File: src/rtl/conv_seq_pkg.sv
//----------------------------------------------------------------------------
// conv_seq_pkg : shared types and helpers for the conversion sequencer
// Revision 1.0
//----------------------------------------------------------------------------
`timescale 1ns/1ps
`default_nettype none

package conv_seq_pkg;

  typedef enum logic [1:0] {
    IDLE   = 2'd0,
    SETTLE = 2'd1,
    ACTIVE = 2'd2,
    DONE   = 2'd3
  } seq_state_e;

  localparam int ADC_SLOT = 0;

  function automatic int slot_idx_w(input int num_slots);
    return (num_slots > 1) ? $clog2(num_slots) : 1;
  endfunction

endpackage

`default_nettype wire

File: src/rtl/phase_timer.sv
//----------------------------------------------------------------------------
// phase_timer : loadable down-counter, expire flags the last phase cycle
// Revision 1.0
//----------------------------------------------------------------------------
`timescale 1ns/1ps
`default_nettype none

module phase_timer #(
  parameter int W = 8
) (
  input  logic         clk,
  input  logic         rst,
  input  logic         load,
  input  logic [W-1:0] value,
  output logic         expire
);

  logic [W-1:0] count_q;
  logic [W-1:0] count_d;

  always_comb begin
    count_d = count_q;
    if (load) begin
      count_d = value;
    end else if (count_q != '0) begin
      count_d = count_q - W'(1);
    end
  end

  always_ff @(posedge clk) begin
    if (rst) begin
      count_q <= '0;
    end else begin
      count_q <= count_d;
    end
  end

  // A phase loaded with N reports expiry during its Nth cycle
  assign expire = (count_q == W'(1));

endmodule

`default_nettype wire

File: src/rtl/conv_sequencer.sv
//----------------------------------------------------------------------------
// conv_sequencer : ADC slot then NUM_DAC DAC slots, each settle + active
// Revision 1.0
//----------------------------------------------------------------------------
`timescale 1ns/1ps
`default_nettype none

module conv_sequencer
  import conv_seq_pkg::*;
#(
  parameter int NUM_DAC    = 2,
  parameter int MUX_W      = 19,
  parameter int DWELL_W    = 8,
  parameter int SETTLE_CYC = 2
) (
  input  logic                           clk_10MHz,
  input  logic                           reset,
  input  logic                           locked,
  input  logic                           start,
  input  logic                           continuous,
  input  logic                           stop,
  input  logic [DWELL_W-1:0]             dwell,
  input  logic [(NUM_DAC+1)*MUX_W-1:0]   mux_cfg,
  output logic                           adc_control,
  output logic [NUM_DAC-1:0]             dac_control,
  output logic [MUX_W-1:0]               mux_signals,
  output logic                           busy,
  output logic                           done,
  output logic                           abort_err
);

  localparam int NUM_SLOTS = NUM_DAC + 1;
  localparam int SLOT_W    = slot_idx_w(NUM_SLOTS);
  localparam int SETTLE_W  = $clog2(SETTLE_CYC + 1);
  localparam int TIMER_W   = (DWELL_W > SETTLE_W) ? DWELL_W : SETTLE_W;
  localparam logic [SLOT_W-1:0] LAST_SLOT = SLOT_W'(NUM_SLOTS - 1);

  seq_state_e                     state_q, state_d;
  logic [SLOT_W-1:0]              slot_q, slot_d;
  logic                           cont_q, cont_d;
  logic [DWELL_W-1:0]             dwell_q, dwell_d;
  logic [NUM_SLOTS*MUX_W-1:0]     cfg_q, cfg_d;
  logic                           stop_pending_q, stop_pending_d;
  logic [NUM_SLOTS-1:0]           strobe_q, strobe_d;
  logic [MUX_W-1:0]               mux_q, mux_d;
  logic                           busy_q, busy_d;
  logic                           done_q, done_d;
  logic                           abort_q, abort_d;

  logic                           tmr_load;
  logic [TIMER_W-1:0]             tmr_value;
  logic                           tmr_expire;
  logic [DWELL_W-1:0]             dwell_eff;
  logic [SLOT_W-1:0]              slot_nxt;

  assign dwell_eff = (dwell_q == '0) ? DWELL_W'(1) : dwell_q;
  assign slot_nxt  = slot_q + SLOT_W'(1);

  phase_timer #(.W(TIMER_W)) u_phase_timer (
    .clk    (clk_10MHz),
    .rst    (reset),
    .load   (tmr_load),
    .value  (tmr_value),
    .expire (tmr_expire)
  );

  always_comb begin
    state_d        = state_q;
    slot_d         = slot_q;
    cont_d         = cont_q;
    dwell_d        = dwell_q;
    cfg_d          = cfg_q;
    stop_pending_d = stop_pending_q;
    abort_d        = abort_q;
    strobe_d       = '0;
    mux_d          = '0;
    busy_d         = 1'b0;
    done_d         = 1'b0;
    tmr_load       = 1'b0;
    tmr_value      = '0;

    case (state_q)
      IDLE: begin
        stop_pending_d = 1'b0;
        if (start && locked) begin
          cont_d    = continuous;
          dwell_d   = dwell;
          cfg_d     = mux_cfg;
          abort_d   = 1'b0;
          state_d   = SETTLE;
          slot_d    = SLOT_W'(ADC_SLOT);
          busy_d    = 1'b1;
          mux_d     = mux_cfg[ADC_SLOT*MUX_W +: MUX_W];
          tmr_load  = 1'b1;
          tmr_value = TIMER_W'(SETTLE_CYC);
        end
      end

      SETTLE, ACTIVE: begin
        if (!locked) begin
          state_d        = IDLE;
          abort_d        = 1'b1;
          stop_pending_d = 1'b0;
        end else begin
          stop_pending_d = stop_pending_q | stop;
          busy_d         = 1'b1;
          mux_d          = cfg_q[int'(slot_q)*MUX_W +: MUX_W];
          if (state_q == SETTLE) begin
            if (tmr_expire) begin
              state_d   = ACTIVE;
              strobe_d  = NUM_SLOTS'(1) << slot_q;
              tmr_load  = 1'b1;
              tmr_value = TIMER_W'(dwell_eff);
            end
          end else if (!tmr_expire) begin
            strobe_d = NUM_SLOTS'(1) << slot_q;
          end else if (slot_q != LAST_SLOT) begin
            state_d   = SETTLE;
            slot_d    = slot_nxt;
            mux_d     = cfg_q[int'(slot_nxt)*MUX_W +: MUX_W];
            tmr_load  = 1'b1;
            tmr_value = TIMER_W'(SETTLE_CYC);
          end else if (cont_q && !stop_pending_q) begin
            // Continuous mode wraps straight back to the ADC slot
            state_d   = SETTLE;
            slot_d    = SLOT_W'(ADC_SLOT);
            mux_d     = cfg_q[ADC_SLOT*MUX_W +: MUX_W];
            tmr_load  = 1'b1;
            tmr_value = TIMER_W'(SETTLE_CYC);
          end else begin
            state_d = DONE;
            busy_d  = 1'b0;
            mux_d   = '0;
            done_d  = 1'b1;
          end
        end
      end

      DONE: begin
        state_d        = IDLE;
        stop_pending_d = 1'b0;
      end

      default: begin
        state_d = IDLE;
      end
    endcase
  end

  always_ff @(posedge clk_10MHz) begin
    if (reset) begin
      state_q        <= IDLE;
      slot_q         <= '0;
      cont_q         <= 1'b0;
      dwell_q        <= '0;
      cfg_q          <= '0;
      stop_pending_q <= 1'b0;
      strobe_q       <= '0;
      mux_q          <= '0;
      busy_q         <= 1'b0;
      done_q         <= 1'b0;
      abort_q        <= 1'b0;
    end else begin
      state_q        <= state_d;
      slot_q         <= slot_d;
      cont_q         <= cont_d;
      dwell_q        <= dwell_d;
      cfg_q          <= cfg_d;
      stop_pending_q <= stop_pending_d;
      strobe_q       <= strobe_d;
      mux_q          <= mux_d;
      busy_q         <= busy_d;
      done_q         <= done_d;
      abort_q        <= abort_d;
    end
  end

  assign adc_control = strobe_q[ADC_SLOT];
  assign dac_control = strobe_q[NUM_SLOTS-1:1];
  assign mux_signals = mux_q;
  assign busy        = busy_q;
  assign done        = done_q;
  assign abort_err   = abort_q;

endmodule

`default_nettype wire

File: config.mk
export PLATFORM = ihp-sg13g2
export DESIGN_NAME = conv_sequencer
export DESIGN_NICKNAME = d
export VERILOG_FILES = /design/src/rtl/conv_seq_pkg.sv /design/src/rtl/phase_timer.sv /design/src/rtl/conv_sequencer.sv
export SDC_FILE = /design/constraint.sdc
export NUM_CORES = 1
export LEC_CHECK = 0
export BUFFER_PORTS_ARGS = -buffer_cell sg13g2_buf_1
export CORE_MARGIN = 25
export CORE_UTILIZATION = 28
export DETAILED_ROUTE_END_ITERATION = 12
export MAX_ROUTING_LAYER = Metal4
export PLACE_DENSITY = 0.5
export SLEW_MARGIN = 20
export SYNTH_ARGS = -nofsm -noshare
export SYNTH_HDL_FRONTEND = slang
export SYNTH_SLANG_ARGS = --single-unit
File: constraint.sdc
create_clock -name clk_10MHz -period 2.1 [get_ports clk_10MHz]
set_clock_uncertainty 0.2 [all_clocks]
set_input_delay 0.42 -clock clk_10MHz [delete_from_list [all_inputs] [get_ports clk_10MHz]]
set_output_delay 0.42 -clock clk_10MHz [all_outputs]
set_load 0.05 [all_outputs]
### After elaboration in Yosys (flattened, before gate mapping)

Cells that the tools add are included.

| storage, ports and cells | value |
|---|---|
| bits in registers | 104 |

| cells by class | value |
|---|---|
| add/sub/neg operators | 2 |
| multipliers | 2 |
| equal/unequal tests | 12 |
| shifts and indexed selects | 3 |
| muxes and demuxes | 54 |
| bitwise operators | 4 |
| reduce and logical (&&, ||, !) cells | 16 |

Operator list:

| operator | count |
|---|---|
| 2-to-1 mux 19 bit | 6 |
| indexed part select 57 x 8 -> 19 bit | 2 |
| 2-to-1 mux 8 bit | 6 |
| one-hot mux 19 bit (2 select lines) | 1 |
| 2-to-1 mux 2 bit | 17 |
| one-hot mux 8 bit (2 select lines) | 1 |
| multiplier 2 x 5 -> 7 bit (second input constant) | 2 |
| 2-to-1 mux 1 bit | 14 |
| inequality test 2 bit (second input constant) | 6 |
| 2-to-1 mux 3 bit | 3 |
| == test 8 x 1 -> 1 bit (second input constant) | 1 |
| logical NOT 8 bit | 1 |
| one-hot mux 1 bit (2 select lines) | 4 |
| nonzero test 8 bit | 1 |
| subtractor 8 x 1 -> 8 bit (second input constant) | 1 |
| inequality test 3 bit (second input constant) | 2 |
| one-hot mux 2 bit (3 select lines) | 1 |
| AND reduction 6 bit | 1 |
| OR reduction 6 bit | 1 |
| == test 2 bit (second input constant) | 2 |
| one-hot mux 2 bit (2 select lines) | 1 |
| AND reduction 2 bit | 2 |
| nonzero test 2 bit | 2 |
| OR reduction 2 bit | 2 |
| 10 further kinds | 13 |

### Longest topological paths before layout

Gate-level depths: netlist of the first run.

| logic depth | value |
|---|---|
| word-level depth | 9 |
| depth in mapped cells | 9 |

### Hierarchy

A second synthesis of the first run with hierarchy kept.

| second synthesis, totals | value |
|---|---|
| cell total of the unflattened synthesis | 619 |
| area, all modules | 10918.8 µm² |

By module, submodules not included:

| module | instances | cells an instance | area each (µm²) |
|---|---|---|---|
| conv_sequencer | 1 | 570 | 10108.0 |
| phase_timer | 1 | 49 | 810.8 |

### Worst setup path after synthesis of the first run

No wires, ideal clock.

| path | value |
|---|---|
| kind | input to register |
| from | in reset |
| to | reg mux_q[10], in the netlist mux_signals[10] |
| library setup time | 0.130 ns |
| arrival | 1.005 ns |
| data required time | 1.770 ns |
| path slack | 0.765 ns |
| cell stages on the path | 6 |
| path buffers | 2 |
| cells stage by stage | buf_16 -> nor2b_1 -> o21ai_1 -> buf_1 -> or3_1 -> o21ai_1 |

RTL lines:

| item | line | RTL |
|---|---|---|
| start: declaration | conv_sequencer.sv:17 | `input logic reset,` |
| end signal: assignment | conv_sequencer.sv:171 | `mux_q <= mux_d;` |
| end: declaration | conv_sequencer.sv:45 | `logic [MUX_W-1:0] mux_q, mux_d;` |

### Worst setup path after layout of the first run

| path | value |
|---|---|
| from | reg u_phase_timer.count_q[0] |
| to | reg mux_q[14], in the netlist mux_signals[14] |

| between the ends | value |
|---|---|
| longest elaborated chain between the ends | 5 |

RTL lines:

| item | line | RTL |
|---|---|---|
| start: declaration | phase_timer.sv:18 | `logic [W-1:0] count_q;` |
| start signal: assignment | phase_timer.sv:34 | `count_q <= count_d;` |
| == test 8 x 1 -> 1 bit | phase_timer.sv:39 | `assign expire = (count_q == W'(1));` |
| 2-to-1 mux 19 bit | conv_sequencer.sv:115 | `end else if (!tmr_expire) begin` |
| 2-to-1 mux 19 bit | conv_sequencer.sv:108 | `if (state_q == SETTLE) begin` |
| 2-to-1 mux 19 bit | conv_sequencer.sv:100 | `if (!locked) begin` |
| one-hot mux 19 bit (2 select lines) | conv_sequencer.sv:82 | `case (state_q)` |

Every way passes these cells.
A chain may end at the register's enable or synchronous reset.

==> results.sh, run 1 <==
export IMPL_relSlewSlack_pct=80.63
export IMPL_syn_avg_cell_area_um2=17.44
export IMPL_start_util_pct=28.57
export IMPL_hold_path_depth=3
export IMPL_synth_area_um2=9905
export IMPL_root_buffer="buf_8"
export IMPL_grt_pass1_vias=4856
export IMPL_wl_metal4_um=245
export IMPL_die_h_um=238.1
export IMPL_synth_largest_area_cell="dfrbpq_1"
export IMPL_worstPathArrival_ns=1.69
export IMPL_wl_metal2_um=11570
export IMPL_yosys_warnings=1
export IMPL_antenna_found_initial=0
export IMPL_fin_util_pct=34.66
export IMPL_rows=49
export IMPL_drive_gt1_share_pct=3.846
export IMPL_fmax_mhz=583.9
export IMPL_status="complete, but fails checks"
export IMPL_final_cells=806
export IMPL_period_minus_slack_ns=1.713
export IMPL_grt_setup_unrepaired="no"
export IMPL_ys_types=37
export IMPL_crit_path_end_kind="register"
export IMPL_grt_max_degree=17
export IMPL_die_area_um2=56680
export IMPL_maxSlewViolCount=0
export IMPL_nWellTaps=0
export IMPL_area_delta_synth_final_pct=21.34
export IMPL_syn_instance_count=568
export IMPL_drc=0
export IMPL_core_area_um2=34670
export IMPL_cts_buffer_depth=2
export IMPL_grt_total_usage_pct=7.297
export IMPL_final_area_um2=12020
export IMPL_synth_most_common_cell="nand2_1"
export IMPL_drv_fanout=1
export IMPL_fin_crit_sh_pct=81.55
export IMPL_gr_total_overflow=0
export IMPL_path_clk_slew_ns=0.03
export IMPL_drtAntennaViolNets=0
export IMPL_setup_viol=0
export IMPL_reg2reg_slack_ns=0.39
export IMPL_htree_num_levels=4
export IMPL_wire_per_inst_um=28.01
export IMPL_route_vias_total=4507
export IMPL_cts_hold_buf=0
export IMPL_net_switching_power_uw=1081
export IMPL_cp_required_ns=2.08
export IMPL_p_clk_share_pct=32.6
export IMPL_cts_setup_buffers=0
export IMPL_diodes=0
export IMPL_synthTopCellsByCount="nand2_1, dfrbpq_1, a21oi_1"
export IMPL_nFillCells=2283
export IMPL_start_kind="register"
export IMPL_place_ws_ns=0.3034
export IMPL_via_per_inst=5.592
export IMPL_cts_made_buffers=17
export IMPL_worst_slew_pin_slew_ns=0.4857
export IMPL_p_per_area_nw_per_um2=446.4
export IMPL_ir_drop_mv=4.119
export IMPL_final_nets=871
export IMPL_cts_tree="built"
export IMPL_intPower_uw=4282
export IMPL_fin_tns_setup_ns=0
export IMPL_seqPwrFrac_pct=54.6
export IMPL_combPwrFrac_pct=12.8
export IMPL_violations="max-fanout violations"
export IMPL_io_pins=96
export IMPL_dpl_hpwl_um=18090
export IMPL_grt_pass1_wl_um=33500
export IMPL_layout_setup_ws_ns=0.3874
export IMPL_synth_ff_type="dfrbpq_1"
export IMPL_max_cap_violations=0
export IMPL_ys_ff_latch=104
export IMPL_insertion_delay_ns=0.30
export IMPL_clock_sinks=104
export IMPL_final_hold_viol_count=0
export IMPL_dieWidth_um=238.1
export IMPL_drt_pass1_iter_count=4
export IMPL_p_leak_uw=1.459
export IMPL_cp_max_fo=8
export IMPL_synth_top_area_share_pct=51.44
export IMPL_hp_class="primary input to register"
export IMPL_ys_seq_area_share_pct=51.44
export IMPL_r2r_cells=6
export IMPL_drtIter0Drc=170
export IMPL_numPortBuffers=95
export IMPL_post_dp_cell_area_um2=11230
export IMPL_ctsResizeCount=0
export IMPL_gp_congestion=0.6172
export IMPL_place_inst=781
export IMPL_wl_um=22580
export IMPL_swShare_pct=20.16
export IMPL_synthTopCellsByArea="dfrbpq_1, nand2_1, mux2_1, a21oi_1, a221oi_1"
export IMPL_routed_wl_metal3_um=10770
export IMPL_crit_type="register to register"
## cell families after synthesis
logic type             count (synthesis)  share of synthesized area (%)
AO/OA/AOI/OAI                        147                          15.79
XOR/XNOR                               3                         0.4396
buffers and inverters                 56                          6.668
flip-flops                           104                          51.44
multiplexers                          39                          7.144
other                                  1                        0.07327
AND/OR/NAND/NOR                      218                          18.45
## stage by stage
step	hold slack (ns)	power, uW
final	0.08352	5365
after global routing	0.03098	5590
after CTS	0.05594	5422
after detailed placement	0.09454	3644
after global placement	0.09274	3652
after floorplan	0.07791	3490
## sequential cells by signal, summed over array words and instances (netlist names)
name                   flops
dwell_q                    8
strobe_q                   3
state_q                    2
slot_q                     2
done                       1
u_phase_timer.count_q      8
cfg_q                     57
mux_signals               19
busy                       1
cont_q                     1
abort_err                  1
stop_pending_q             1
## area by class of cell
cell class / instances / area [um^2] / area share (%)
Sequential cell: 104 / 5095 / 42.39
Clock inverter: 8 / 43.55 / 0.3623
Inverter: 4 / 21.77 / 0.1812
Timing Repair Buffer: 162 / 1212 / 10.08
Tie cell: 104 / 754.8 / 6.280
Clock buffer: 17 / 749.3 / 6.235
Multi-Input combinational cell: 407 / 4142 / 34.47
## cells in the final DEF (no fill, tap or decap), drive strengths merged
cell	netlist	layout
a221oi	40	40
or3	17	17
and2	1	1
nor4	1	1
a21o	2	2
a22oi	3	3
or4	2	2
xnor2	1	1
a21oi	75	75
and3	2	2
xor2	2	2
nor2	18	18
nand4	3	3
tiehi	1	104
dfrbpq	104	104
and4	1	1
nor3	9	9
inv	4	12
mux2	39	39
nand2b	8	8
or2	4	4
nand2	139	139
nand3	5	5
nor2b	6	6
o21ai	27	27
buf	51	179
nand3b	2	2
## power groups by stage
stage | combinational (uW) | sequential [uW] | clock, uW
global placement | 695 | 2960 | 0
floorplan | 529 | 2960 | 0
global route | 774 | 2940 | 1870
detailed placement | 687 | 2960 | 0
finish | 687 | 2930 | 1750
CTS | 690 | 2930 | 1800
## metal layers
layer   vias up  track usage, %  part of all wire (%)
Metal5        -               -                     0
Metal4        0               0                   1.1
Metal3       33           9.182                    48
Metal2     2022           12.20                    51
Metal1     2452               -                     -
## worst paths after layout
| path | startpoint | endpoint |
|---|---|---|
| worst min register to register | stop_pending_q | stop_pending_q |
| worst max-delay path | u_phase_timer.count_q[0] | mux_signals[14] |
| worst min-delay path | dwell[6] | dwell_q[6] |
| worst max register to register | u_phase_timer.count_q[0] | mux_signals[14] |
## critical path: stages, from the launching register on
cell	delay, ns
dfrbpq_1	0.24
nor2b_2	0.18
nand4_1	0.44
buf_2	0.25
a221oi_1	0.11
or3_1	0.12
o21ai_1	0.05
Note: power is estimated with default switching activity, not from simulation.
==> run 2, diff against run 1 <==
--- a/config.mk
+++ b/config.mk
@@ -10,7 +10,7 @@
 export CORE_UTILIZATION = 28
 export DETAILED_ROUTE_END_ITERATION = 12
 export MAX_ROUTING_LAYER = Metal4
-export PLACE_DENSITY = 0.5
+export PLACE_DENSITY = 0.52
 export SLEW_MARGIN = 20
 export SYNTH_ARGS = -nofsm -noshare
 export SYNTH_HDL_FRONTEND = slang
==> constraint.sdc (replaced) <==
create_clock -name clk_10MHz -period 1.4 [get_ports clk_10MHz]
set_clock_uncertainty 0.2 [all_clocks]
set_input_delay 0.28 -clock clk_10MHz [delete_from_list [all_inputs] [get_ports clk_10MHz]]
set_output_delay 0.28 -clock clk_10MHz [all_outputs]
set_load 0.05 [all_outputs]
==> results.sh, run 2 (synthesis results as in run 1) <==
export IMPL_status="complete, but fails checks"
export IMPL_violations="max-fanout violations"
export IMPL_via_per_inst=5.389
export IMPL_finalPower_uw=8410
export IMPL_start_kind="register"
export IMPL_p_leak_uw=1.384
export IMPL_whs_ns=0.05103
export IMPL_fmax_mhz=740.0
export IMPL_core_area_um2=34670
export IMPL_final_nets=982
export IMPL_fin_util_pct=39.67
export IMPL_fin_crit_sh_pct=96.53
export IMPL_ir_drop_mv=14.03
export IMPL_insertion_delay_ns=0.30
export IMPL_seqPwrFrac_pct=52.0
export IMPL_cp_max_fo=8
export IMPL_final_area_um2=13750
export IMPL_cts_tree="built"
export IMPL_intPower_uw=6710
export IMPL_drtIter0Drc=226
export IMPL_final_common_cell="buf_1"
export IMPL_dieWidth_um=238.1
export IMPL_final_cell_mix="buf_1, nand2_1, tiehi"
export IMPL_setup_viol=0
export IMPL_crit_type="register to register"
export IMPL_drtAntennaViolNets=0
export IMPL_largest_reg_flops=57
export IMPL_die_area_um2=56680
export IMPL_final_hold_viol_count=0
export IMPL_path_clk_slew_ns=0.03
export IMPL_wl_um=23910
export IMPL_relSlewSlack_pct=90.52
export IMPL_diodes=0
export IMPL_wl_metal4_um=454
export IMPL_clock_sinks=104
export IMPL_wl_metal2_um=12780
export IMPL_cts_made_buffers=17
export IMPL_route_vias_total=4942
export IMPL_routed_wl_metal3_um=10680
export IMPL_root_buffer="buf_8"
export IMPL_wire_per_inst_um=26.08
export IMPL_grt_pass1_wl_um=36720
export IMPL_htree_num_levels=4
export IMPL_dpl_hpwl_um=18660
export IMPL_crit_path_end_kind="register"
export IMPL_grt_total_usage_pct=7.796
export IMPL_drc=0
export IMPL_p_per_area_nw_per_um2=611.5
export IMPL_swShare_pct=20.20
export IMPL_die_h_um=238.1
export IMPL_multi_input_area_um2=4168
export IMPL_net_switching_power_uw=1699
export IMPL_start_util_pct=28.57
export IMPL_io_pins=96
export IMPL_grt_setup_unrepaired="yes"
export IMPL_post_dp_cell_area_um2=11710
export IMPL_p_clk_share_pct=31.2
export IMPL_rows=49
export IMPL_worst_slew_pin_slew_ns=0.2378
export IMPL_numPortBuffers=95
export IMPL_gp_congestion=0.6105
export IMPL_combPwrFrac_pct=16.8
export IMPL_fin_tns_setup_ns=0
export IMPL_drive_gt1_share_pct=9.051
export IMPL_cp_required_ns=1.38
export IMPL_hp_class="primary input to register"
export IMPL_gr_total_overflow=0
export IMPL_grt_pass1_vias=5388
export IMPL_grt_max_degree=17
export IMPL_cts_buffer_depth=2
export IMPL_nWellTaps=0
export IMPL_drv_fanout=1
export IMPL_nFillCells=2196
export IMPL_register_area_um2=5100
export IMPL_period_minus_slack_ns=1.351
export IMPL_maxSlewViolCount=0
export IMPL_worstPathArrival_ns=1.33
export IMPL_area_delta_synth_final_pct=38.85
export IMPL_drt_pass1_iter_count=4
export IMPL_antenna_found_initial=0
export IMPL_largest_register="cfg_q"
export IMPL_max_cap_violations=0
==> run 2: critical path: stages, from the launching register on <==
cell      delay, ns
dfrbpq_2       0.18
nor3_2         0.15
nand4_1        0.20
buf_4          0.16
buf_8          0.09
a221oi_1       0.08
or3_1          0.11
o21ai_1        0.05
==> run 2: what timing repair did <==
action | 4_1_cts | 5_1_grt
hold endpoints to repair | 82 | 0
cloned | 0 | 0
hold buffers | 67 | 0
pin swaps | 1 | 17
resized for setup | 2 | 23
setup buffers | 0 | 7
setup endpoints to repair | 2 | 73
==> run 2: final cells by class <==
type                       count  area share (%)
multi-input combinational    407           30.30
sequential                   104           37.08
clock buffer                  17           5.449
inverter                       4          0.1583
clock inverter                 8          0.3166
tie                          104           5.488
timing repair buffer         273           21.20
==> run 2: path summary, 6_finish.rpt <==
path / cells past startpoint / start / end / slack, ns
hold / removal: 3 / start / busy / 0.05
setup / recovery: 7 / u_phase_timer.count_q[7] / mux_signals[9] / 0.05
setup reg to reg: 7 / u_phase_timer.count_q[7] / mux_signals[9] / 0.05
hold reg to reg: 2 / stop_pending_q / stop_pending_q / 0.10
==> run 2: power groups by stage <==
stage	clock network, uW	logic (uW)	registers [uW]
final	2620	1410	4380
after global routing	2800	1560	4390
after CTS	2690	1310	4380
after detailed placement	0	1180	4420
after global placement	0	1190	4410
after floorplan	0	793	4440
==> run 2: stage by stage <==
| stage | std cells | setup WS (ns) |
|---|---|---|
| 2_1_floorplan | 671 | 0.1302 |
| 3_3_place_gp | 818 | -0.05579 |
| 3_5_place_dp | 818 | -0.06282 |
| 4_1_cts | 910 | 0.001967 |
| 5_1_grt | 917 | -0.02556 |
| 6_report | 917 | 0.04862 |
==> run 2: layer usage <==
metal	GRT usage [%]	up-vias	part of all wire (%)
Metal1	-	2675	-
Metal2	13.64	2194	53
Metal3	9.330	73	45
Metal4	0	0	1.9
Metal5	-	-	0
